## config.mk

```make
export PLATFORM = asap7
export DESIGN_NAME = polar_sc_decoder_seq
export DESIGN_NICKNAME = d
export VERILOG_FILES = /design/src/rtl/polar_sc_decoder_seq.sv
export SDC_FILE = /design/constraint.sdc
export NUM_CORES = 1
export LEC_CHECK = 0
export BUFFER_PORTS_ARGS = -buffer_cell BUFx4_ASAP7_75t_R
export CAP_MARGIN = 40
export CELL_PAD_IN_SITES_DETAIL_PLACEMENT = 0
export CELL_PAD_IN_SITES_GLOBAL_PLACEMENT = 1
export CORE_MARGIN = 2.5
export CORE_UTILIZATION = 53
export CORNER = BC
export DETAILED_ROUTE_END_ITERATION = 7
export GPL_ROUTABILITY_DRIVEN = 0
export PLACE_DENSITY = 0.9
export SLEW_MARGIN = 10
export SYNTH_ARGS = -nofsm -noshare
export SYNTH_HDL_FRONTEND = slang
export SYNTH_SLANG_ARGS = --single-unit
```

## constraint.sdc

```tcl
# times in ps, capacitances in fF
create_clock -name clk -period 1710 [get_ports clk]
set_clock_uncertainty 5 [all_clocks]
set_input_delay 342 -clock clk [delete_from_list [all_inputs] [get_ports clk]]
set_output_delay 342 -clock clk [all_outputs]
set_load 1 [all_outputs]
```

## src/rtl/polar_sc_decoder_seq.sv

```systemverilog
// Sequential successive-cancellation polar decoder: one shared F/G/leaf/combine
// datapath walks the decoding tree depth-first, one node operation per cycle.
module polar_sc_decoder_seq #(
   parameter int N     = 8,
   parameter int WIDTH = 8
) (
   input  logic               clk,
   input  logic               rst_n,
   input  logic               in_valid,
   output logic               in_ready,
   input  logic [N*WIDTH-1:0] llr_in,
   input  logic [N-1:0]       frozen_mask,
   output logic               out_valid,
   input  logic               out_ready,
   output logic [N-1:0]       u_out,
   output logic               busy
);
   localparam int LOG = $clog2(N);
   localparam int DW  = $clog2(LOG + 1);
   localparam int NL  = 1 << DW;
   localparam int H   = N / 2;
   localparam logic [DW-1:0]    DEP_LEAF = DW'(LOG);
   localparam logic [DW-1:0]    DEP_ONE  = DW'(1);
   localparam logic [LOG-1:0]   IDX_ONE  = LOG'(1);
   localparam logic [WIDTH-1:0] ONE      = WIDTH'(1);
   localparam logic [WIDTH-1:0] MAXV     = {1'b0, {(WIDTH-1){1'b1}}};
   localparam logic [WIDTH-1:0] MINV     = {1'b1, {(WIDTH-2){1'b0}}, 1'b1};
   localparam logic [WIDTH-1:0] MNEG     = {1'b1, {(WIDTH-1){1'b0}}};

   typedef enum logic [2:0] {
      S_IDLE = 3'd0, S_F = 3'd1, S_G = 3'd2, S_LEAF = 3'd3, S_COMB = 3'd4, S_DONE = 3'd5
   } state_t;

   // Most negative code has no positive twin; fold it so |x| always fits.
   function automatic logic [WIDTH-1:0] f_clamp(input logic [WIDTH-1:0] x);
      return (x == MNEG) ? MINV : x;
   endfunction

   function automatic logic [WIDTH-1:0] f_min(input logic [WIDTH-1:0] a, input logic [WIDTH-1:0] b);
      logic [WIDTH-1:0] ma, mb, m;
      ma = a[WIDTH-1] ? (~a + ONE) : a;
      mb = b[WIDTH-1] ? (~b + ONE) : b;
      m  = (ma < mb) ? ma : mb;
      return (a[WIDTH-1] ^ b[WIDTH-1]) ? (~m + ONE) : m;
   endfunction

   function automatic logic [WIDTH-1:0] f_g(input logic [WIDTH-1:0] a, input logic [WIDTH-1:0] b,
                                            input logic k);
      logic [WIDTH:0] s;
      s = k ? ({b[WIDTH-1], b} - {a[WIDTH-1], a}) : ({b[WIDTH-1], b} + {a[WIDTH-1], a});
      if (!s[WIDTH] && s[WIDTH-1]) begin
         return MAXV;
      end else if (s[WIDTH] && !(s[WIDTH-1] && (|s[WIDTH-2:0]))) begin
         return MINV;
      end else begin
         return s[WIDTH-1:0];
      end
   endfunction

   state_t           r_state, w_state_nxt;
   logic [WIDTH-1:0] r_llr [NL][N];
   logic [N-1:0]     r_bu [NL];
   logic [N-1:0]     r_bl [NL];
   logic [N-1:0]     r_mask, r_u;
   logic [DW-1:0]    r_dep, w_dep_dn, w_dep_up;
   logic [LOG-1:0]   r_idx;
   logic             r_in_ready, r_out_valid, r_busy;
   logic [WIDTH-1:0] w_node [N];
   logic [WIDTH-1:0] w_f [H];
   logic [WIDTH-1:0] w_g [H];
   logic [N-1:0]     w_beta;
   logic             w_dec;

   // Node datapath: F, G, leaf decision and partial-sum combine for the current node
   always_comb begin
      w_dep_dn = r_dep + DEP_ONE;
      w_dep_up = r_dep - DEP_ONE;
      w_node   = r_llr[r_dep];
      w_beta   = '0;
      for (int i = 0; i < H; i++) begin
         w_f[i]        = f_min(w_node[2*i], w_node[2*i+1]);
         w_g[i]        = f_g(w_node[2*i], w_node[2*i+1], r_bu[w_dep_dn][i]);
         w_beta[2*i]   = r_bu[w_dep_dn][i] ^ r_bl[w_dep_dn][i];
         w_beta[2*i+1] = r_bl[w_dep_dn][i];
      end
      w_dec = ~r_mask[r_idx] & w_node[0][WIDTH-1];
   end

   // Tree walk: descend on F/G, return to parent G (upper child) or COMB (lower child)
   always_comb begin
      w_state_nxt = r_state;
      case (r_state)
         S_IDLE: if (in_valid) w_state_nxt = S_F; else w_state_nxt = S_IDLE;
         S_F, S_G: if (w_dep_dn == DEP_LEAF) w_state_nxt = S_LEAF; else w_state_nxt = S_F;
         S_LEAF: if (r_idx[0]) w_state_nxt = S_COMB; else w_state_nxt = S_G;
         S_COMB: begin
            if (r_dep == '0) w_state_nxt = S_DONE;
            else if (r_idx[0]) w_state_nxt = S_COMB;
            else w_state_nxt = S_G;
         end
         S_DONE: if (out_ready) w_state_nxt = S_IDLE; else w_state_nxt = S_DONE;
         default: w_state_nxt = S_IDLE;
      endcase
   end

   // State register and registered handshake/status flags
   always_ff @(posedge clk or negedge rst_n) begin
      if (!rst_n) begin
         r_state     <= S_IDLE;
         r_in_ready  <= 1'b1;
         r_out_valid <= 1'b0;
         r_busy      <= 1'b0;
      end else begin
         r_state     <= w_state_nxt;
         r_in_ready  <= (w_state_nxt == S_IDLE);
         r_out_valid <= (w_state_nxt == S_DONE);
         r_busy      <= (w_state_nxt != S_IDLE);
      end
   end

   // Frame capture, level LLR buffers, partial sums and decisions
   always_ff @(posedge clk or negedge rst_n) begin
      if (!rst_n) begin
         for (int d = 0; d < NL; d++) begin
            r_bu[d] <= '0;
            r_bl[d] <= '0;
            for (int i = 0; i < N; i++) r_llr[d][i] <= '0;
         end
         r_mask <= '0;
         r_u    <= '0;
         r_dep  <= '0;
         r_idx  <= '0;
      end else begin
         case (r_state)
            S_IDLE: begin
               if (in_valid) begin
                  for (int i = 0; i < N; i++) r_llr[0][i] <= f_clamp(llr_in[i*WIDTH +: WIDTH]);
                  r_mask <= frozen_mask;
                  r_u    <= '0;
                  r_dep  <= '0;
                  r_idx  <= '0;
               end
            end
            S_F: begin
               for (int i = 0; i < H; i++) r_llr[w_dep_dn][i] <= w_f[i];
               r_dep <= w_dep_dn;
               r_idx <= r_idx << 1'b1;
            end
            S_G: begin
               for (int i = 0; i < H; i++) r_llr[w_dep_dn][i] <= w_g[i];
               r_dep <= w_dep_dn;
               r_idx <= (r_idx << 1'b1) | IDX_ONE;
            end
            S_LEAF: begin
               r_u[r_idx] <= w_dec;
               if (r_idx[0]) r_bl[r_dep][0] <= w_dec;
               else r_bu[r_dep][0] <= w_dec;
               r_dep <= w_dep_up;
               r_idx <= r_idx >> 1'b1;
            end
            S_COMB: begin
               if (r_dep != '0) begin
                  if (r_idx[0]) r_bl[r_dep] <= w_beta;
                  else r_bu[r_dep] <= w_beta;
                  r_dep <= w_dep_up;
                  r_idx <= r_idx >> 1'b1;
               end
            end
            default: r_dep <= r_dep;
         endcase
      end
   end

   assign in_ready  = r_in_ready;
   assign out_valid = r_out_valid;
   assign busy      = r_busy;
   assign u_out     = r_u;
endmodule

```

# After elaboration in Yosys (flattened, before gate mapping)
# Cells that the tools add are included.
op_classes:
  addsub: 22
  mul: 0
  div_mod_pow: 0
  n_lt_le_gt_ge: 10
  n_eq_ne: 21
  n_shift: 0
  n_mux: 99
  bitwise_logic: 24
  reduce_logical: 46
op_table:
  columns: ["op", "count"]
  rows:
  - ["$bwmux 256", 8]
  - ["$demux 64 s2", 4]
  - ["$pmux 192 s2", 1]
  - ["$mux 8", 34]
  - ["$mux 64", 4]
  - ["$mux 32", 6]
  - ["$pmux 64 s3", 1]
  - ["$bmux 64 s2", 1]
  - ["$bwmux 32", 4]
  - ["$pmux 32 s2", 2]
  - ["$add 8x1->8 const B", 12]
  - ["$not 8->8", 12]
  - ["$eq 8x8->1 const B", 8]
  - ["$mux 56", 1]
  - ["$mux 48", 1]
  - ["$mux 40", 1]
  - ["$add 8x8->9", 4]
  - ["$mux 9", 4]
  - ["$sub 8x8->9", 4]
  - ["$bmux 8 s2", 2]
  - ["$demux 8 s2", 2]
  - ["$lt 8x8->1", 4]
  - ["$pmux 3 s5", 2]
  - ["$reduce_or 7->1", 4]
  - ["36 further kinds", 96]
word_totals:
  reg_bits: 347
  latchBits: 0
  ramBits: 0
  mem_bits_ro: 0
  inputBits: 76
  output_inout_bits: 11
  wordCells: 270
  n_memories: 0

# Logic depth before layout (Yosys ltp)
# Gate-level depths: netlist (run 1).
logic_depth:
  ltp_word: 17
  ltp_mapped: 27
  mapped_depth_nobuf: 23

# Worst setup path before layout (run 1)
# OpenSTA, ideal clock, no wires.
synth_timing:
  path_type: "register to register"
  startpoint: "reg r_dep[1]"
  endpoint: "reg r_llr[162] (netlist name)"
  setup_ps: 5.7
  arrival_ps: 556.1
  required_time_ps: 1699.3
  setup_slack_ps: 1143.1
  path_stages_with_launch: 26
  path_buffers: 3
  synth_period_minus_slack_ps: 566.9
  cell_sequence: "DFFASRHQNx1 -> BUFx2 -> BUFx2 -> OA211x2 -> OR2x2 -> BUFx2 -> OR3x1 -> AND3x1 -> FAx1 -> INVx1 -> FAx1 -> FAx1 -> INVx1 -> FAx1 -> INVx1 -> MAJx2 -> FAx1 -> AND4x1 -> INVx1 -> OR4x1 -> OAI21x1 -> OA21x2 -> NAND3x1 -> AND2x2 -> OA211x2 -> AO221x1"
synth_via:
  elab_chain_cells: 17
  word_cells_on_any_way: 118
  cone_classes: "21 x add/sub; 6 x order compare; 48 x mux; 18 x bitwise; 25 x reduce/logical"
synth_rtl:
  columns: ["element", "line", "source"]
  rows:
  - ["from (decl)", "65", "logic [DW-1:0] r_dep, w_dep_dn, w_dep_up;"]
  - ["from (signal assigned)", "146", "r_dep <= w_dep_dn;"]
  - ["from (signal assigned)", "151", "r_dep <= w_dep_dn;"]
  - ["from (signal assigned)", "158", "r_dep <= w_dep_up;"]
  - ["$not 2->3 (not written as such) / $add 2x1->2 (equally long branches)", "78, 76", null]
  - ["$bmux 64 s2 / $not 2->3 (equally long branches)", null, null]
  - ["$mux 64 (not written as such) / $bmux 8 s2 (equally long branches)", "78, 82", null]
  - ["$mux 64 (not written as such) / $mux 4 (equally long branches)", "78, 82", null]
  - ["$not 8->8, or another cell as far along", "41", "ma = a[WIDTH-1] ? (~a + ONE) : a;"]
  - ["$add 8x1->8, or another cell as far along", "41", null]
  - ["$mux 8, or another cell as far along", "41", null]
  - ["$lt 8x8->1 / $logic_and 1x1->1 (equally long branches)", "43, 53", null]
  - ["$mux 8 / $logic_not 1->1 (equally long branches)", "43, 53", null]
  - ["$not 8->8 / $logic_and 1x1->1 (equally long branches)", "44, 53", null]
  - ["$add 8x1->8 / $mux 8 (equally long branches)", "44, 53", null]
  - ["$mux 8 (on tied branches)", "44, 51", null]
  - ["$bwmux 256 (on tied branches) (4 in series)", "145, 150", null]
  - ["$pmux 192 s2 *", "134", "case (r_state)"]
# Mark *: on every way between the ends. The rest lies on a longest branch, timed or not. The select of a mux whose other input is x is not followed.
# A chain may end at the register's enable or synchronous reset.

# Worst setup path after layout (run 1)
layout_timing:
  startpoint: "reg r_dep[0]"
  endpoint: "reg r_llr[56] (netlist name)"
layout_via:
  elab_chain_cells: 17
  word_cells_on_any_way: 118
  cone_classes: "21 x add/sub; 6 x order compare; 48 x mux; 18 x bitwise; 25 x reduce/logical"
layout_rtl:
  columns: ["element", "line"]
  rows:
  - ["$not 2->3 (not written as such) / $add 2x1->2 (equally long branches)", "78, 76"]
  - ["$bmux 64 s2 / $not 2->3 (equally long branches)", null]
  - ["$mux 64 (not written as such) / $bmux 8 s2 (equally long branches)", "78, 82"]
  - ["$mux 64 (not written as such) / $mux 4 (equally long branches)", "78, 82"]
  - ["$not 8->8, or another cell as far along", "41"]
  - ["$add 8x1->8, or another cell as far along", "41"]
  - ["$mux 8, or another cell as far along", "41"]
  - ["$lt 8x8->1 / $logic_and 1x1->1 (equally long branches)", "43, 53"]
  - ["$mux 8 / $logic_not 1->1 (equally long branches)", "43, 53"]
  - ["$not 8->8 / $logic_and 1x1->1 (equally long branches)", "44, 53"]
  - ["$add 8x1->8 / $mux 8 (equally long branches)", "44, 53"]
  - ["$mux 8 (on tied branches)", "44, 51"]
  - ["$bwmux 256 (on tied branches) (4 in series)", "145, 150"]
  - ["$pmux 192 s2 *", "134"]
# Marks and branches as above.

==> results of run 1 <==
[layout make-up]
cell class                      count  share of cell area, %
Tap cell                          156                   1.72
Multi-Input combinational cell   1438                   61.2
Tie cell                          175                   2.89
Inverter                          150                   2.50
Timing Repair Buffer               95                   3.92
Clock buffer                       20                   2.22
Clock inverter                      9                  0.501
Sequential cell                   175                   25.0
[flip-flops by register name (all words and copies together) (netlist names)]
register / count
in_ready: 1
r_dep: 2
r_bu: 13
r_bl: 7
u_out: 8
r_state: 3
r_idx: 3
r_llr: 128
out_valid: 1
r_mask: 8
busy: 1
[through the flow]
stage	std cells	utilization (%)
after detailed placement	2188	57.0
after global routing	2218	58.7
final	2218	58.7
after global placement	2185	56.8
after CTS	2217	58.6
after floorplan	2068	-
[Yosys cell counts, types with 26 or more instances]
cell type,n
AO21x1,175
DFFASRHQNx1,175
INVx1,148
AND2x2,140
NAND2x1,136
BUFx2,116
NOR2x1,108
OA211x2,90
OR3x1,81
XNOR2x2,81
OA21x2,67
AOI21x1,63
AND3x1,55
OAI21x1,52
OR2x2,46
OR4x1,35
AO211x2,32
AOI211x1,31
XOR2x2,31
AND4x1,26
[worst max-delay path by stage]
| stage | startpoint | end | slack (ps) | depth (start not counted) |
|---|---|---|---|---|
| floorplan | r_dep[1] | r_llr[162] | 1143 | 25 |
| global placement | r_dep[0] | r_llr[162] | 1049 | 21 |
| detailed placement | r_dep[0] | r_llr[49] | 1040 | 18 |
| CTS | r_dep[0] | r_llr[49] | 1031 | 18 |
| global route | r_dep[0] | r_llr[112] | 980 | 18 |
| finish | r_dep[0] | r_llr[56] | 1008 | 19 |
[cells by family (layout without fill, tap and decap cells)]
logic type / after synthesis / count (layout) / share of synthesized area (%)
buffers and inverters: 280 / 274 / 6.89
AO/OA/AOI/OAI: 630 / 630 / 31.6
AND/OR/NAND/NOR: 666 / 666 / 25.0
adder cells (fa/ha/maj): 28 / 28 / 1.97
flip-flops: 175 / 175 / 27.0
XOR/XNOR: 114 / 114 / 7.47
other: 1 / 175 / 0.0178
[routing by layer]
layer | vias up | global-route usage, % | wire length [µm]
M3 | 1175 | 19.0 | 2810
M5 | 4 | 2.13 | 140
M2 | 10400 | 22.0 | 2040
M4 | 111 | 3.39 | 659
M6 | 0 | 0 | 2
M1 | 6797 | - | -
M7 | - | 0 | 0
[worst reg2reg max path, stage delays in order (launching register included)]
cell and delay, ps:
DFFASRHQNx1 90, BUFx6f 45, INVx5 92, AO211x2 83, AND2x2 29, AND2x2 18
XNOR2x2 29, FAx1 29, INVx1 13, AOI211x1 14, OA31x2 31, INVx1 13
FAx1 33, INVx1 15, AND4x1 24, AND4x1 22, OA21x2 29, OA21x2 25
AO21x1 17, OA21x2 19
==> impl_results.md, run 1 <==
* IO buf count at 86
* Clk slew on worst S/H paths at around 12 ps
* Grt total ovfl at 0
* FILL cells at 2,375
* CTS buffer count at 17
* Placeable Area at about 450 µm²
* Post-synthesis sequential area ratio at a little over a quarter
* Worst-case reg-to-reg path depth at 19
* Syn. warnings at 1
* Syn-to-layout area delta at 7.98%
* Min Tclk post-route at 702 ps
* Vias in the first global route at ~16,000
* Hold_buf cts at 0
* Worst r2r dst: r_llr[56]
* Max Slew Vio Count at 0
* Final worst slack at ~1000 ps
* Post-DP HPWL at 4.30 mm
* Max Fanout on Critical Path at just under 90
* Placement Cell Area at ~260 µm²
* Via Count at 18,500
* Worst path max stage delay at 90 ps
* Post-synth design cell area at 245 µm²
* Die width at about 27 µm
* WP data arrival at around 740 ps
* Postcts setup bufs at 0
* CTS root buf: BUFx8
* 1st-pass router iterations at 4
* Worst path bufs/invs at 5
* Clock H-tree levels at 4
* Origin of the critical flop-to-flop path: r_dep[0]
* Worst-margin pin slew at 189 ps
* Total Routing Usage GR at 9.54%
* Max Fclk at 1420 MHz
* Critical path type: reg -> reg
* Register area at approximately 66 µm²
* CP cell instances: BUFx6f -> INVx5 -> AO211x2 -> AND2x2 -> AND2x2 -> XNOR2x2 -> FAx1 -> INVx1 -> AOI211x1 -> OA31x2 -> INVx1 -> FAx1 -> INVx1 -> AND4x1 -> AND4x1 -> OA21x2 -> OA21x2 -> AO21x1 -> OA21x2
* Reg2reg setup slack at 1008 ps
* Io pins at 87
* Total Die Area at 703 µm²
* Syn_area_per_cell at roughly 0.13 µm²
* RSZ-0062 raised after global routing: false
* Initial core utilization at 54.3%
* Crit. End Element: register
* Maxcap violations at 0
* Critical Path RT at 1748 ps
* CTS tree: built
* Synth top area share at 27.0%
* Pin count of the biggest net entering global routing at 112
* Worst-skew pair later-pin latency at between 70 and 80 ps
* Rows at 78
* CP max stage cell: DFFASRHQNx1
* WL final at 5.66 mm
* Slew HR at 40.9%
* Hold EP: r_llr[117]
* Cells after synthesis at 1,894
* Top delay family on crit path: compound AO/OA/AOI/OAI gates
* Vias/cell at 8.33
* First DRT Iteration DRCs at 588
* Hold Fails Final Rpt at 0
* Gates resized, CTS repair at 0
* DRC Markers at 0
* Yosys top cell by area: DFFASRHQNx1
* Multi-input gate area at 162 µm²
* Status: completed
* Hold Path Origin: r_llr[117]
* Worst setup SP type: register
* Die span in y at ~27 µm
* Setup TNS at 0 ps
* First-pass GRT wire length at 8.75 mm
* CTS Sinks at 175
* Async SR Flop Fraction at 100%
* Synthesis-stage register bit count at 175
* CTS max path bufs at 2
* Post-DRT Antenna Nets at 0
* Hold path depth at 1
* Hold Slack at 34.5 ps
* Final net count at 2,144
* Routed len/inst at 2.55 µm
* Library cells used by synthesis at 51
* # diodes at 0
* Period utilization at 41.1%
* Layout cell share with drive strength beyond 1 at 32.3%
* Worst hold path type: reg -> reg
* Primary FF master, synth: DFFASRHQNx1
* Final non-filler cell area at 265 µm²
* Synth top area cells: DFFASRHQNx1 (27%), AO21x1 (6.2%), XNOR2x2 (5.3%)
* Final Setup Violations at 0
* Pre-CTS setup slack at 1040 ps
* Most frequent cells in the layout: AO21x1 (175), DFFASRHQNx1 (175), TIEHIx1 (175)
Power of run 1 is left out: the tool's default activity adds up to more than one toggle a clock period on the data nets, which glitch-free logic cannot reach.
==> inputs of run 2 (changes only) <==
--- a/config.mk
+++ b/config.mk
@@ -10,11 +10,11 @@
 export CELL_PAD_IN_SITES_DETAIL_PLACEMENT = 0
 export CELL_PAD_IN_SITES_GLOBAL_PLACEMENT = 1
 export CORE_MARGIN = 2.5
-export CORE_UTILIZATION = 53
+export CORE_UTILIZATION = 46
 export CORNER = BC
 export DETAILED_ROUTE_END_ITERATION = 7
 export GPL_ROUTABILITY_DRIVEN = 0
-export PLACE_DENSITY = 0.9
+export PLACE_DENSITY = 0.83
 export SLEW_MARGIN = 10
 export SYNTH_ARGS = -nofsm -noshare
 export SYNTH_HDL_FRONTEND = slang
==> constraint.sdc (replaced) <==
# times in ps, capacitances in fF
create_clock -name clk -period 600 [get_ports clk]
set_clock_uncertainty 5 [all_clocks]
set_input_delay 120 -clock clk [delete_from_list [all_inputs] [get_ports clk]]
set_output_delay 120 -clock clk [all_outputs]
set_load 1 [all_outputs]
==> run 2 against run 1 <==
  * Core utilization fell by 7.2 points
  * Global-route usage fell by 0.81 points
  * Non-clock buffer count rose by 14
  * Via count fell by 0.28%
  * Cell count rose by 1.3%
  * Maximum frequency rose by 24%
  * Critical path depth did not move
  * Die area rose by 12%
  * Hold slack got worse by 0.52 ps
  * First-iteration DRC count fell by 10%
  * Largest cell class unchanged
  * Highest routed layer is now M5
==> impl_results.md, run 2 (synthesis gave the netlist of run 1 again) <==
* Worst-case reg-to-reg path depth at 19 (unchanged)
* Worst path bufs/invs at 5 (unchanged)
* Hold path depth at 1 (unchanged)
* Final worst slack at 32.0 ps (-975 ps)
* Post-DP HPWL at 4.45 mm (+3.5%)
* CTS root buf: BUFx8
* Worst path max stage delay at 56 ps (-35 ps)
* Grt total ovfl at 0 (unchanged)
* Syn-to-layout area delta at 9.39%
* CTS buffer count at 17 (unchanged)
* Crit. End Element: register
* CTS tree: built
* IO buf count at 86 (unchanged)
* Status: completed
* Period utilization at 94.7% (+54 points)
* CTS Sinks at 175 (unchanged)
* GRT busiest layer: M2
* # diodes at 0 (unchanged)
* Final net count at 2,158 (+0.65%)
* Layout Cells excl Fill at 2,247 (+1.3%)
* RSZ-0062 raised after global routing: false
* Hold EP: r_llr[181]
* Gates resized, CTS repair at 0 (unchanged)
* First DRT Iteration DRCs at 527 (-10%)
* Reg2reg setup slack at 32 ps (-975 ps)
* Pre-CTS setup slack at 42.9 ps (-997 ps)
* Reg with most FFs: r_llr
* Final Setup Violations at 0 (unchanged)
* Top delay family on crit path: compound AO/OA/AOI/OAI gates
* Worst hold path type: reg -> reg
* Max Slew Vio Count at 0 (unchanged)
* DRC Markers at 0 (unchanged)
* Rows at 84 (+7.7%)
* Most frequent CP cell: XNOR2x2
* WP data arrival at 608 ps (-133 ps)
* Multi-input gate area at 162 µm² (unchanged)
* Vias in the first global route at 16,200 (-0.21%)
* Critical Path RT at 640 ps (-1108 ps)
* Regs by FF count: r_llr (128), r_bu (13)
* FILL cells at 2,681 (+13%)
* Max Fclk at 1760 MHz (+24%)
* Register area at 66.3 µm² (unchanged)
* Routed len/inst at 2.59 µm (+1.7%)
* 1st-pass router iterations at 4 (unchanged)
* Placed instance count at 2,213 (+1.1%)
* WL final at 5.83 mm (+3.1%)
* First-pass GRT wire length at 8.92 mm (+1.9%)
* M4 usage at 3.13% (-0.27 points)
* Clk slew on worst S/H paths at 11 ps (about the same)
* Worst-margin pin slew at 255 ps (+65.4 ps)
* Post-DRT Antenna Nets at 0 (unchanged)
* Layout cell share with drive strength beyond 1 at 32.9% (+0.55 points)
* Worst setup SP type: register
* Vias/cell at 8.20 (-1.6%)
* Max reg flops at 128 (unchanged)
* Maxcap violations at 0 (unchanged)
* Clock H-tree levels at 4 (unchanged)
* Postcts setup bufs at 0 (unchanged)
* Hold_buf cts at 0 (unchanged)
* Worst-skew pair later-pin latency at 67 ps (-7 ps)
* GRT M3 Usage at 17.7% (-1.3 points)
* CTS max path bufs at 2 (unchanged)
* Critical path type: reg -> reg
* GR M2 Demand/Resource at 19.9% (-2.1 points)
* Pin count of the biggest net entering global routing at 99 (-12%)
* Io pins at 87 (unchanged)
* Die span in y at 28.1 µm (+6.0%)
* Placeable Area at 522 µm² (+16%)
* Total Routing Usage GR at 8.73% (-0.81 points)
* Min Tclk post-route at 568 ps (-135 ps)
* Most frequent cells in the layout: AO21x1 (175), DFFASRHQNx1 (175), TIEHIx1 (175)
* Max Fanout on Critical Path at 36 (-59%)
* Initial core utilization at 47.0% (-7.3 points)
* CP max stage cell: DFFASRHQNx1
* Setup TNS at 0 ps (unchanged)
* Hold Fails Final Rpt at 0 (unchanged)
* Origin of the critical flop-to-flop path: r_dep[0]
* Total Die Area at 789 µm² (+12%)
* Hold Path Origin: r_llr[181]
* Via Count at 18,400 (-0.28%)
* Die width at 28.1 µm (+6.0%)
* CP cell instances: BUFx3 -> INVx5 -> BUFx6f -> AO211x2 -> AND2x2 -> XNOR2x2 -> FAx1 -> INVx1 -> AOI211x1 -> OA31x2 -> INVx1 -> FAx1 -> XNOR2x2 -> XNOR2x2 -> AND4x1 -> OA21x2 -> OA211x2 -> AO21x1 -> OAI21x1
* Worst r2r dst: r_llr[123]
* Slew HR at 20.4% (-20 points)
-- run 2: per-stage QoR --
stage	utilization [%]	hold slack, ps	instance area (µm²)
floorplan	-	31.2	253
global placement	49.6	33.5	259
detailed placement	49.6	34.2	259
CTS	51.3	34.4	268
global route	51.4	35.5	268
finish	51.4	34.0	268
-- run 2: worst max path at each step --
stage             start          to  slack (ps)  depth (start not counted)
2_1_floorplan  r_dep[1]  r_llr[162]          33                         25
6_report       r_dep[0]  r_llr[123]          32                         19
5_1_grt        r_dep[0]  r_llr[123]          16                         19
3_3_place_gp   r_dep[0]  r_llr[182]          49                         15
4_1_cts        r_dep[0]  r_llr[182]          37                         15
3_5_place_dp   r_dep[0]  r_llr[182]          43                         15
-- run 2: worst register-to-register path: cells and delay by family, from the launching register on --
kind | cells | stage delay [ps]
and+or+nand+nor | 2 | 40
adders and majority gates | 2 | 47
DFF | 1 | 56
AOI/OAI and AO/OA | 7 | 173
buffers and inverters | 5 | 143
xor gates and xnor gates | 3 | 86
-- run 2: final cells by class --
| class | count | share of cell area (%) |
|---|---|---|
| multi-input cells | 1438 | 60.4 |
| flip-flops and latches | 175 | 24.7 |
| repair buffers | 109 | 4.36 |
| tie cells | 175 | 2.85 |
| inverters | 150 | 2.47 |
| clock buffers | 18 | 2.04 |
| well taps | 168 | 1.83 |
| clock inverters | 14 | 1.32 |
-- run 2: routing by layer --
metal,part of all wire [%],wire (µm),vias up
M1,-,-,6828
M2,37,2150,10400
M3,50,2900,1101
M4,12,671,105
M5,2.0,116,0
M6,0,0,0
M7,0,0,-
Power of run 2 is left out for the same reason.
==> inputs of run 3 (changes only) <==
--- a/config.mk
+++ b/config.mk
@@ -15,6 +15,7 @@
 export DETAILED_ROUTE_END_ITERATION = 7
 export GPL_ROUTABILITY_DRIVEN = 0
 export PLACE_DENSITY = 0.83
+export RECOVER_POWER = 50
 export SLEW_MARGIN = 10
 export SYNTH_ARGS = -nofsm -noshare
 export SYNTH_HDL_FRONTEND = slang
==> run 3 against run 2 <==
  * The run now ends with max-capacitance violations, max-slew violations unresolved
  * Die area unchanged
  * Cell count unchanged
  * Register-to-register slack improved by 2 ps
  * Via count decreased by 0.68%
  * Critical path depth decreased by 4
  * Sequential share of layout area about the same
  * Global-route usage unchanged
  * Hold slack about the same
  * Maximum frequency increased by 0.36%
  * Count of clock-buffer cells in the layout unchanged
  * First-iteration DRC count increased by 1.1%
  * Critical endpoint is now r_llr[182]
==> impl_results.md, run 3 (synthesis gave the netlist of run 1 again) <==
* Hold Fails Final Rpt at 0 (unchanged)
* Worst hold path type: reg -> reg
* CTS Sinks at 175 (unchanged)
* Grt total ovfl at 0 (unchanged)
* CTS tree: built
* Min Tclk post-route at 566 ps (-2.03 ps)
* Layout cell share with drive strength beyond 1 at 32.9% (-0.048 points)
* Regs by FF count: r_llr (128), r_bu (13)
* Max Slew Vio Count at 99 (+99)
* Die width at 28.1 µm (unchanged)
* Io pins at 87 (unchanged)
* Worst-skew pair later-pin latency at 66 ps (about the same)
* DRC Markers at 0 (unchanged)
* Total Routing Usage GR at 8.73% (unchanged)
* Postcts setup bufs at 0 (unchanged)
* Most frequent cells in the layout: AO21x1 (175), DFFASRHQNx1 (175), TIEHIx1 (175)
* Hold_buf cts at 0 (unchanged)
* Final net count at 2,158 (unchanged)
* Initial core utilization at 47.0% (unchanged)
* Slew HR at -26.9% (-47 points)
* WL final at 5.83 mm (about the same)
* Critical path type: reg -> reg
* First-pass GRT wire length at 8.92 mm (unchanged)
* Worst-margin pin slew at 406 ps (+151 ps)
* Die span in y at 28.1 µm (unchanged)
* CTS root buf: BUFx8
* Post-DRT Antenna Nets at 0 (unchanged)
* CTS buffer count at 17 (unchanged)
* Maxcap violations at 1 (+1)
* Vias/cell at 8.14 (-0.68%)
* Via Count at 18,300 (-0.68%)
* WP data arrival at 604 ps (-3 ps)
* Failing checks: max-capacitance violations, max-slew violations
* Pin count of the biggest net entering global routing at 99 (unchanged)
* IO buf count at 86 (unchanged)
* Status: finished with violations
* Period utilization at 94.3% (-0.34 points)
* Max Fanout on Critical Path at 36 (unchanged)
* Setup TNS at 0 ps (unchanged)
* RSZ-0062 raised after global routing: false
* Post-Route Utilization at 51.3% (-0.087 points)
* Rows at 84 (unchanged)
* Gates resized, CTS repair at 0 (unchanged)
* Critical Path RT at 639 ps (about the same)
* CTS max path bufs at 2 (unchanged)
* Crit. End Element: register
* Reg with most FFs: r_llr
* Clock H-tree levels at 4 (unchanged)
* Final Setup Violations at 0 (unchanged)
* Vias in the first global route at 16,200 (unchanged)
* Worst setup SP type: register
* Max reg flops at 128 (unchanged)
* Routed len/inst at 2.59 µm (about the same)
* First DRT Iteration DRCs at 533 (+1.1%)
* Syn-to-layout area delta at 9.21%
* # diodes at 0 (unchanged)
* Clk slew on worst S/H paths at 11 ps (about the same)
* Total Die Area at 789 µm² (unchanged)
* Post-DP HPWL at 4.45 mm (unchanged)
* Max Fclk at 1770 MHz (+0.36%)
* FILL cells at 2,686 (+0.19%)
* 1st-pass router iterations at 4 (unchanged)
* Placeable Area at 522 µm² (unchanged)
[run 3: cell types whose count changed in the layout (fill, tap and decap cells not counted)]
cell and change:
BUFx2 +5, AND4x1 +1, BUFx16f -1, BUFx3 -1
BUFx6f -2, BUFx4 -1, AND4x2 -1
[run 3: worst paths after layout]
| check | end | cells after the start | slack (ps) | start |
|---|---|---|---|---|
| max | r_llr[182] | 15 | 34 | r_dep[0] |
| max in group asynchronous | in_ready | 2 | 265 | rst_n |
| min reg2reg | r_llr[181] | 1 | 34 | r_llr[181] |
| min in group asynchronous | r_llr[228] | 1 | 59 | rst_n |
| min | r_llr[181] | 1 | 34 | r_llr[181] |
| max reg2reg | r_llr[182] | 15 | 34 | r_dep[0] |
[run 3: per-layer routing]
| layer | wire length [µm] | part of all wire [%] | vias up | GRT usage (%) |
|---|---|---|---|---|
| M1 | - | - | 6828 | - |
| M2 | 2150 | 37 | 10300 | 19.9 |
| M3 | 2900 | 50 | 1061 | 17.7 |
| M4 | 660 | 11 | 95 | 3.13 |
| M5 | 111 | 1.9 | 2 | 1.65 |
| M6 | 0 | 0 | 0 | 0 |
| M7 | 0 | 0 | - | 0 |
[run 3: worst max-delay path, stage by stage, from the launching register on]
cell and delay [ps]:
DFFASRHQNx1 56, BUFx3 43, INVx5 34, BUFx3 30, AOI211x1 40, OR5x1 46, NAND2x1 16, XNOR2x2 32
AO222x2 30, AO221x1 54, NAND2x1 25, AO22x1 30, OA31x2 27, XNOR2x2 28, AO22x1 28, AOI21x1 12
[run 3: per-stage QoR]
step                cell area [µm²]  std cells  worst slack, ps  hold WS (ps)
detailed placement              259       2213             42.9          34.2
CTS                             268       2245             36.6          34.4
finish                          268       2247             34.0          34.0
global route                    268       2247             16.2          35.5
floorplan                       253       2068             33.1          31.2
global placement                259       2212             49.2          33.5
[run 3: area by class of cell]
type | count | area [µm²] | area share (%)
Timing Repair Buffer | 109 | 11.3 | 4.20
Sequential cell | 175 | 66.3 | 24.8
Clock inverter | 14 | 3.54 | 1.32
Clock buffer | 18 | 5.48 | 2.05
Tie cell | 175 | 7.65 | 2.86
Inverter | 150 | 6.63 | 2.48
Tap cell | 168 | 4.90 | 1.83
Multi-Input combinational cell | 1438 | 162 | 60.5
Power of run 3 is left out for the same reason.
